**src/rtl/dcache_ctrl_if.sv**
```systemverilog
// dcache_ctrl_if: ME-stage load/store port and word-wide backing-memory handshake of dcache_ctrl.
// The slave modport is the cache's view; the master modport is the pipeline plus memory side.
interface dcache_ctrl_if;
  logic [31:0] addr;
  logic        rmem;
  logic        wmem;
  logic [31:0] wdata;
  logic [31:0] rdata;
  logic        stall;
  logic        mem_req;
  logic        mem_we;
  logic [31:0] mem_addr;
  logic [31:0] mem_wdata;
  logic [31:0] mem_rdata;
  logic        mem_ack;

  modport slave (
    input  addr, rmem, wmem, wdata, mem_rdata, mem_ack,
    output rdata, stall, mem_req, mem_we, mem_addr, mem_wdata
  );

  modport master (
    output addr, rmem, wmem, wdata, mem_rdata, mem_ack,
    input  rdata, stall, mem_req, mem_we, mem_addr, mem_wdata
  );
endinterface

```
**src/rtl/dcache_ctrl.sv**
```systemverilog
// dcache_ctrl: direct-mapped, write-through, no-write-allocate data cache for the MIPS ME stage.
// Define DCACHE_STATS_EN to add the hit_count/miss_count load statistics outputs.
module dcache_ctrl #(
  parameter int LINES = 16,
  parameter int WORDS = 4
) (
  input  logic         clock,
  input  logic         reset,
  dcache_ctrl_if.slave bus
`ifdef DCACHE_STATS_EN
  ,
  output logic [31:0]  hit_count,
  output logic [31:0]  miss_count
`endif
);

  localparam int OFF_W  = $clog2(WORDS);
  localparam int IDX_W  = $clog2(LINES);
  localparam int LOW    = 2 + OFF_W;
  localparam int TAG_LO = LOW + IDX_W;
  localparam int TAG_W  = 32 - TAG_LO;

  localparam logic [OFF_W-1:0] CNT_ONE  = OFF_W'(1);
  localparam logic [OFF_W-1:0] CNT_LAST = OFF_W'(WORDS - 1);

  typedef enum logic [1:0] {
    IDLE,
    FILL,
    WRITE,
    DONE
  } state_t;

  state_t             state_q;
  logic [OFF_W-1:0]   cnt_q;
  logic [OFF_W-1:0]   cnt_d;
  logic [LINES-1:0]   valid_q;
  logic               mem_req_q;
  logic               mem_we_q;
  logic [31:0]        mem_addr_q;
  logic [31:0]        mem_wdata_q;

  logic [31:0]        dataArr_q [LINES][WORDS];
  logic [TAG_W-1:0]   tagArr_q  [LINES];

  logic [OFF_W-1:0]   reqOff;
  logic [IDX_W-1:0]   reqIdx;
  logic [TAG_W-1:0]   reqTag;
  logic [OFF_W-1:0]   latOff;
  logic [IDX_W-1:0]   latIdx;
  logic [TAG_W-1:0]   latTag;

  logic               isStore;
  logic               isLoad;
  logic               hit;
  logic               latHit;
  logic               ackSeen;
  logic               lastWord;
  logic [31:0]        cachedWord;
  logic               stallComb;
  logic [31:0]        rdataComb;
  logic               unusedBits;

  assign reqOff = bus.addr[LOW-1:2];
  assign reqIdx = bus.addr[TAG_LO-1:LOW];
  assign reqTag = bus.addr[31:TAG_LO];

  // The transaction in flight is identified by the registered memory address.
  assign latOff = mem_addr_q[LOW-1:2];
  assign latIdx = mem_addr_q[TAG_LO-1:LOW];
  assign latTag = mem_addr_q[31:TAG_LO];

  assign isStore    = bus.wmem;
  assign isLoad     = bus.rmem & ~bus.wmem;
  assign hit        = valid_q[reqIdx] && (tagArr_q[reqIdx] == reqTag);
  assign latHit     = valid_q[latIdx] && (tagArr_q[latIdx] == latTag);
  assign cachedWord = dataArr_q[reqIdx][reqOff];
  assign ackSeen    = bus.mem_ack & mem_req_q;
  assign lastWord   = (cnt_q == CNT_LAST);
  assign cnt_d      = cnt_q + CNT_ONE;
  assign unusedBits = &{1'b0, bus.addr[1:0], mem_addr_q[1:0]};

  always_comb begin
    stallComb = 1'b0;
    rdataComb = '0;
    case (state_q)
      IDLE: begin
        if (isStore) begin
          stallComb = 1'b1;
        end else if (isLoad) begin
          if (hit) rdataComb = cachedWord;
          else     stallComb = 1'b1;
        end
      end
      FILL, WRITE: stallComb = 1'b1;
      DONE: begin
        if (isLoad) rdataComb = cachedWord;
      end
      default: stallComb = 1'b0;
    endcase
  end

  // Control FSM; a late ack with mem_req low is filtered out by ackSeen.
  always_ff @(posedge clock or negedge reset) begin
    if (!reset) begin
      state_q     <= IDLE;
      cnt_q       <= '0;
      valid_q     <= '0;
      mem_req_q   <= 1'b0;
      mem_we_q    <= 1'b0;
      mem_addr_q  <= '0;
      mem_wdata_q <= '0;
    end else begin
      case (state_q)
        IDLE: begin
          if (isStore) begin
            mem_req_q   <= 1'b1;
            mem_we_q    <= 1'b1;
            mem_addr_q  <= {bus.addr[31:2], 2'b00};
            mem_wdata_q <= bus.wdata;
            state_q     <= WRITE;
          end else if (isLoad && !hit) begin
            mem_req_q       <= 1'b1;
            mem_we_q        <= 1'b0;
            mem_addr_q      <= {bus.addr[31:LOW], {LOW{1'b0}}};
            cnt_q           <= '0;
            valid_q[reqIdx] <= 1'b0;
            state_q         <= FILL;
          end
        end
        FILL: begin
          if (ackSeen) begin
            cnt_q <= cnt_d;
            if (lastWord) begin
              valid_q[latIdx] <= 1'b1;
              mem_req_q       <= 1'b0;
              state_q         <= DONE;
            end else begin
              mem_addr_q <= {mem_addr_q[31:LOW], cnt_d, 2'b00};
            end
          end
        end
        WRITE: begin
          if (ackSeen) begin
            mem_req_q <= 1'b0;
            mem_we_q  <= 1'b0;
            state_q   <= DONE;
          end
        end
        DONE:    state_q <= IDLE;
        default: state_q <= IDLE;
      endcase
    end
  end

  // Arrays carry no reset; validity alone decides whether a line may hit.
  always_ff @(posedge clock) begin
    if (state_q == FILL && ackSeen) begin
      dataArr_q[latIdx][cnt_q] <= bus.mem_rdata;
      if (lastWord) tagArr_q[latIdx] <= latTag;
    end else if (state_q == WRITE && ackSeen && latHit) begin
      dataArr_q[latIdx][latOff] <= mem_wdata_q;
    end
  end

  assign bus.stall     = stallComb;
  assign bus.rdata     = rdataComb;
  assign bus.mem_req   = mem_req_q;
  assign bus.mem_we    = mem_we_q;
  assign bus.mem_addr  = mem_addr_q;
  assign bus.mem_wdata = mem_wdata_q;

`ifdef DCACHE_STATS_EN
  logic [31:0] hitCount_q;
  logic [31:0] missCount_q;

  // A hit finishes in its IDLE cycle and a miss leaves IDLE immediately, so each load counts once.
  always_ff @(posedge clock or negedge reset) begin
    if (!reset) begin
      hitCount_q  <= '0;
      missCount_q <= '0;
    end else if (state_q == IDLE && isLoad) begin
      if (hit) hitCount_q  <= hitCount_q + 32'd1;
      else     missCount_q <= missCount_q + 32'd1;
    end
  end

  assign hit_count  = hitCount_q;
  assign miss_count = missCount_q;
`endif

endmodule

```
**src/flat_wrapper.sv**
```systemverilog
// flat-port wrapper written by rule: the top's interface ports become plain ports
module dcache_ctrl_flat 
#(
  parameter int LINES = 16,
  parameter int WORDS = 4
)
  (clock, reset, bus_addr, bus_rmem, bus_wmem, bus_wdata, bus_mem_rdata, bus_mem_ack, bus_rdata, bus_stall, bus_mem_req, bus_mem_we, bus_mem_addr, bus_mem_wdata);
  dcache_ctrl_if bus_i ();
  input  logic clock;
  input  logic reset;
  input wire logic [$bits(bus_i.addr)-1:0] bus_addr;
  input wire logic [$bits(bus_i.rmem)-1:0] bus_rmem;
  input wire logic [$bits(bus_i.wmem)-1:0] bus_wmem;
  input wire logic [$bits(bus_i.wdata)-1:0] bus_wdata;
  input wire logic [$bits(bus_i.mem_rdata)-1:0] bus_mem_rdata;
  input wire logic [$bits(bus_i.mem_ack)-1:0] bus_mem_ack;
  output wire logic [$bits(bus_i.rdata)-1:0] bus_rdata;
  output wire logic [$bits(bus_i.stall)-1:0] bus_stall;
  output wire logic [$bits(bus_i.mem_req)-1:0] bus_mem_req;
  output wire logic [$bits(bus_i.mem_we)-1:0] bus_mem_we;
  output wire logic [$bits(bus_i.mem_addr)-1:0] bus_mem_addr;
  output wire logic [$bits(bus_i.mem_wdata)-1:0] bus_mem_wdata;
  assign bus_i.addr = bus_addr;
  assign bus_i.rmem = bus_rmem;
  assign bus_i.wmem = bus_wmem;
  assign bus_i.wdata = bus_wdata;
  assign bus_i.mem_rdata = bus_mem_rdata;
  assign bus_i.mem_ack = bus_mem_ack;
  assign bus_rdata = bus_i.rdata;
  assign bus_stall = bus_i.stall;
  assign bus_mem_req = bus_i.mem_req;
  assign bus_mem_we = bus_i.mem_we;
  assign bus_mem_addr = bus_i.mem_addr;
  assign bus_mem_wdata = bus_i.mem_wdata;
  dcache_ctrl #(.LINES(LINES), .WORDS(WORDS)) u_core (.clock(clock), .reset(reset), .bus(bus_i));
endmodule
```
**config.mk**
```make
export PLATFORM = asap7
export DESIGN_NAME = dcache_ctrl_flat
export DESIGN_NICKNAME = d
export VERILOG_FILES = /design/src/rtl/dcache_ctrl_if.sv /design/src/rtl/dcache_ctrl.sv /design/src/flat_wrapper.sv
export SDC_FILE = /design/constraint.sdc
export NUM_CORES = 2
export LEC_CHECK = 0
export ABC_AREA = 1
export BUFFER_PORTS_ARGS = -buffer_cell BUFx2_ASAP7_75t_R
export CAP_MARGIN = 30
export CELL_PAD_IN_SITES_DETAIL_PLACEMENT = 1
export CELL_PAD_IN_SITES_GLOBAL_PLACEMENT = 1
export CORE_MARGIN = 2.5
export CORE_UTILIZATION = 30
export CORNER = BC
export CTS_CLUSTER_DIAMETER = 20
export DETAILED_ROUTE_END_ITERATION = 12
export PLACE_DENSITY_LB_ADDON = 0.1
export SYNTH_ARGS = -nofsm -noshare
export SYNTH_HDL_FRONTEND = slang
export SYNTH_SLANG_ARGS = --single-unit
```
**constraint.sdc**
```tcl
# times in ps, capacitances in fF
create_clock -name clock -period 480 [get_ports clock]
set_input_delay 96 -clock clock [delete_from_list [all_inputs] [get_ports clock]]
set_output_delay 96 -clock clock [all_outputs]
set_load 10 [all_outputs]
```
# After elaboration in Yosys (flattened, before gate mapping)
# Memories as Yosys holds them, arrays and structs flattened.
# Index checks and enable logic that the tools add are counted.
# totals
register_bits,86
latch_bits,0
ramBits,2432
rom_bits,0
inputBits,101
word_cells,385
mem_count,2
# mem_list
name,words,word_bits,read_ports,rd_clocked_by_memory_dff,write_ports,line,text
u_core.dataArr_q,16,128,1,0,1,dcache_ctrl.sv:42,logic [31:0] dataArr_q [LINES][WORDS];
u_core.tagArr_q,16,24,2,0,1,dcache_ctrl.sv:43,logic [TAG_W-1:0] tagArr_q [LINES];
# classes
n_addsub,1
n_mul,0
div_mod_pow,0
order_cmp,9
eq_ne,13
n_shift,0
n_mux,189
n_bitwise,138
reduce_logical,25
# op_table
operator,count
$mux W32,11
$mux W128,2
$mux W1,148
$demux W32 S2,2
$or A1 B1 Y1,128
$pmux W32 S2,2
$bmux W32 S2,1
$mux W16,4
$eq A24 B24 Y1,2
$pmux W16 S2,1
$and A16 B16 Y16,1
$mux W2,8
$not A16 Y16,1
$or A16 B16 Y16,1
$reduce_and A4 Y1,3
$logic_and A1 B1 Y1,10
$lt A4 B5 Y1 const B,2
$reduce_and A5 Y1,2
$ge A3 B3 Y1 const B,3
$not A2 Y3,3
$bmux W1 S4,2
$demux W1 S4,2
$ge A4 B1 Y1 const B,2
$ne A2 B1 Y1 const B,4
20 further kinds,30

# Longest topological paths before layout
# depth
depth_word,9
depth_mapped,22
depth_no_buf,17

# Worst setup path before layout
# No wires, ideal clock.
# synth_timing
path_kind,input to output
start,in bus_addr[4]
end,out bus_rdata[10]
t_arrival_ps,393.9
t_required_ps,384.0
path_slack_ps,-9.9
stages,17
cell_sequence,BUFx3 -> INVx2 -> BUFx3 -> BUFx2 -> NAND2x1 -> AOI21x1 -> INVx1 -> AOI21x1 -> NOR2x1 -> NAND3x1 -> NAND2x1 -> OR2x2 -> OR4x1 -> NOR2x1 -> NAND3x1 -> BUFx2 -> AOI21x1
# synth_via
elab_chain_len,8
elab_cells_between_ends,14
classes_between,eq/ne (1); mux (10); reduce/logical (1); memory (2)
# synth_lines
item,line,text
from (decl),flat_wrapper.sv:11,input wire logic [$bits(bus_i.addr)-1:0] bus_addr;
$mem_v2 Z16 W128,n/a,
$bmux W32 S2,dcache_ctrl.sv:76,assign cachedWord = dataArr_q[reqIdx][reqOff];
$mux W32 (not written as such) (2 in a row),dcache_ctrl.sv:76,
$mux W32,dcache_ctrl.sv:90,if (hit) rdataComb = cachedWord;
$mux W32,dcache_ctrl.sv:89,end else if (isLoad) begin
$mux W32,dcache_ctrl.sv:87,if (isStore) begin
$pmux W32 S2 (*),dcache_ctrl.sv:85,case (state_q)
to (decl),flat_wrapper.sv:17,output wire logic [$bits(bus_i.rdata)-1:0] bus_rdata;
# Mark *: on every way between the ends. The rest lies on a longest branch, timed or not. The select of a mux whose other input is x is not followed.

# Final worst setup path
# layout_timing
start,in bus_addr[4]
end,out bus_rdata[4]
# Same word-level chain as after synthesis.

==> key figures <==
Layout
  – Fill cells: 37300
  – Layout area overhead: 12.7%
  – Sequential cell area: 741 um^2
  – Multi-input gate area: 1060 um^2
  – N_diodes: 0
  – Layout cell share with drive strength beyond 1: 18.2%
  – Nets: 17000

Logic synthesis
  – Synth Register Bits: 2516
  – Yosys cell types: 39
  – Largest area contributor in the netlist: DFFHQNx1
  – Share of the synthesized area in the top cell type: 34.7%
  – Register area share after synthesis: 36.3%
  – Synthesized instance count: 15900
  – Syn_area_per_cell: 0.128 um^2
  – Synth area leaders: DFFHQNx1 (35%), OAI21x1 (28%), INVx1 (5.7%), AO22x1 (5.0%), NOR2x1 (4.2%)
  – Synth Cell Area: 2040 um^2
  – YS warnings: 1

Global route
  – First-pass GRT wire length: 106000 um
  – Largest net degree at the start of global routing: 54
  – Total gr overflow: 0
  – GR Util All Layers: 12.1%
  – Vias in the first global route: 131000

Place
  – PortBufs: 195
  – Gpl congestion: 0.599
  – Detailed placer's ending HPWL: 57600 um

Timing
  – Final setup vio count: 1617
  – Fin crit period: 557 ps
  – Final period util: 116%
  – Clk_skew: 16.8 ps
  – Final Hold Fails: 0
  – Slew at the pin with the worst max-slew slack: 263 ps
  – Max Fclk: 1800 MHz
  – Setup_tns: -18316 ps
  – Fin. max-slew vios: 0
  – Worst Setup Slack, final: -76.7 ps
  – Relative slew slack: 17.9%
  – RSZ-0062 raised after global routing: yes
  – Worst-case hold slack: 36.4 ps

Clock network
  – Clock buffer depth: 4
  – H-tree lvl count: 4
  – Worst-skew pair later-pin latency: 113 ps
  – Clk pin slew, worst setup/hold paths: 15 ps
  – TritonCTS clock tree: built
  – TritonCTS Buffers: 156
  – CTS Sinks: 2516
  – Root buffer cell: BUFx16f

Detailed routing
  – Vias post-DR: 159000
  – DR WL/cell: 4.50 um
  – M4 Wirelength: 5850 um
  – Drt pass-1 iters: 7
  – Residual DRC: 0
  – Wire length on M2: 34600 um
  – DRT iter0 DRCs: 2451
  – Final WL: 81500 um
  – Antenna Nets Post-Route: 0
  – M3 wire length: 39800 um
  – Vias per inst: 8.78

Run status
  – Failing checks: negative setup slack
  – Run status: complete, but fails checks

Power and ir drop
  – Maximum VDD drop: 0.00474 V
  – Pwr Density: 12000 nW/um^2
  – Leak Pwr: 1610 nW

Critical path
  – Critical path peak fanout: 42
  – Slowest cell on crit path: AO221x1
  – CP Data Arrival Time: 461 ps
  – Worst reg2reg path depth: 24
  – Cell Chain, Critical Path: BUFx12f -> BUFx12f -> NOR2x2 -> BUFx6f -> BUFx6f -> BUFx6f -> BUFx6f -> AO221x1 -> AOI22x1 -> NAND2x1 -> OAI21x1 -> AOI21x1 -> OAI21x1 -> AOI21x1 -> BUFx6f
  – CP most frequent cell: BUFx6f
  – R2r startpoint: u_core.bus.mem_addr[4]$_DFFE_PN0P_
  – Worst path max stage delay: 38 ps
  – Register-to-register setup slack: -24 ps
  – R2R Path End: u_core.dataArr_q[6][81]$_DFFE_PP_
  – Crit end category: primary output
  – Critical Path RT: 384 ps
  – Worst Setup Start Kind: input pin
  – CP Class: input pin to primary output

Job
  – MaxCap Viol Count: 0

Min path
  – Hold depth: 5
  – Worst Hold Class: input pin to flop
  – Hold endpoint: u_core.bus.mem_addr[18]$_DFFE_PN0P_
  – HP Start: bus_addr[18]

Floorplan
  – DIE AREA: 7660 um^2
  – # IOs: 200
  – Initial Util: 30.2%
  – Row count: 304
  – Die width: 87.5 um
  – Total core area: 6770 um^2
  – Die Y: 87.5 um
-- where the power goes --
group          total (mW)  internal, mW  leakage, nW  switching [mW]
Sequential           10.2          9.57          405           0.632
Clock                8.23          5.02         84.2            3.22
Combinational        9.22          2.85         1120            6.37
Total                27.7          17.4         1610            10.2
-- metrics by stage --
stage | area [um^2] | setup slack [ps] | total power [mW] | utilization, % | cells
after floorplan | 2050 | 0.863 | 17.0 | - | 16000
after global placement | 2150 | -80.3 | 19.2 | 31.8 | 17400
after CTS | 2250 | -95.1 | 27.4 | 33.3 | 17800
after global routing | 2300 | -85.7 | 28.3 | 34.0 | 18100
after detailed placement | 2150 | -78.9 | 19.2 | 31.8 | 17400
final | 2300 | -76.7 | 27.7 | 34.0 | 18100
-- critical path, delay by kind of cell --
family	cells	cell delay [ps]
AO/OA/AOI/OAI	6	115
AND/OR/NAND/NOR	2	29
buffers and inverters	7	147
-- what timing repair did --
action	in CTS	in global routing
cloned	1	70
endpoints found under the hold margin	77	0
setup endpoints to repair	333	2010
hold buffers	152	0
setup buffers	30	208
resized for setup	149	399
pin swaps	22	233
-- layout by cell type, fill, tap and decap left out, types with 12 or more instances in the layout --
cell type	instances
NAND2x2	156
NAND2x1	611
AND3x1	12
AO21x1	356
INVx2	31
BUFx12	17
DFFASRHQNx1	84
TIEHIx1	84
AO22x1	770
NAND3x1	143
OAI22x1	88
INVx3	31
BUFx16f	22
BUFx12f	83
NOR2x1	966
BUFx4	13
OR4x1	16
AO221x1	396
OA21x2	206
AOI21x1	362
DFFHQNx1	2431
NAND3x2	41
BUFx3	1057
BUFx24	165
NOR2x2	29
NOR3x1	16
BUFx6f	749
BUFx4f	62
AND2x2	19
AOI22x1	119
OAI21x1	4851
XOR2x2	19
BUFx2	358
INVx1	2610
-- cells by family after synthesis --
family,after synthesis,synth area share (%)
flip-flops,2516,36.3
AND/OR/NAND/NOR,2032,9.81
XOR/XNOR,19,0.149
AO/OA/AOI/OAI,7162,41.7
buffers and inverters,4166,12.1
other,2,0.00428
-- cell usage after synthesis, drive strengths merged --
| library cell | number |
|---|---|
| AND2 | 20 |
| AND3 | 14 |
| AND4 | 10 |
| AO21 | 357 |
| AO22 | 777 |
| AO221 | 396 |
| AO32 | 1 |
| AOI21 | 362 |
| AOI211 | 1 |
| AOI22 | 119 |
| AOI221 | 4 |
| BUF | 1503 |
| DFFASRHQN | 84 |
| DFFHQN | 2432 |
| INV | 2663 |
| NAND2 | 767 |
| NAND3 | 184 |
| NOR2 | 995 |
| NOR3 | 16 |
| OA21 | 206 |
| OAI21 | 4851 |
| OAI22 | 88 |
| OR2 | 3 |
| OR3 | 7 |
| OR4 | 16 |
| TIEHI | 1 |
| TIELO | 1 |
| XOR2 | 19 |
-- layout make-up --
cell class	instances	share of cell area [%]
multi-input cells	9213	46.2
flip-flops and latches	2516	32.2
repair buffers	2281	11.3
inverters	2663	5.12
clock buffers	252	3.54
well taps	1067	1.35
tie cells	86	0.163
clock inverters	22	0.103
-- flip-flops by register name, summed over array words and instances, names as in the netlist --
| register | cells |
|---|---|
| u_core.bus.mem_addr | 30 |
| u_core.bus.mem_req | 1 |
| u_core.bus.mem_we | 1 |
| u_core.cnt_q | 2 |
| u_core.bus.mem_wdata | 32 |
| u_core.valid_q | 16 |
| u_core.state_q | 2 |
| u_core.tagArr_q | 384 |
| u_core.dataArr_q | 2048 |
-- worst max path at each step --
stage | cells past startpoint | to | slack, ps | from
after floorplan | 17 | bus_rdata[10] | 0.9 | bus_addr[4]
after global placement | 17 | bus_rdata[21] | -80 | bus_addr[6]
after detailed placement | 17 | bus_rdata[21] | -79 | bus_addr[6]
after CTS | 17 | bus_rdata[27] | -95 | u_core.tagArr_q[3][13]$_DFFE_PP_
after global routing | 18 | bus_rdata[21] | -86 | u_core.tagArr_q[15][7]$_DFFE_PP_
final | 15 | bus_rdata[4] | -77 | bus_addr[4]
-- routing by layer --
| layer | global-route usage, % | part of all wire (%) |
|---|---|---|
| M7 | 0 | 0 |
| M6 | 0.0417 | 0.044 |
| M5 | 1.20 | 1.5 |
| M4 | 2.80 | 7.2 |
| M3 | 25.0 | 49 |
| M2 | 29.1 | 43 |
No activity file was read; power rests on OpenSTA's default activity.
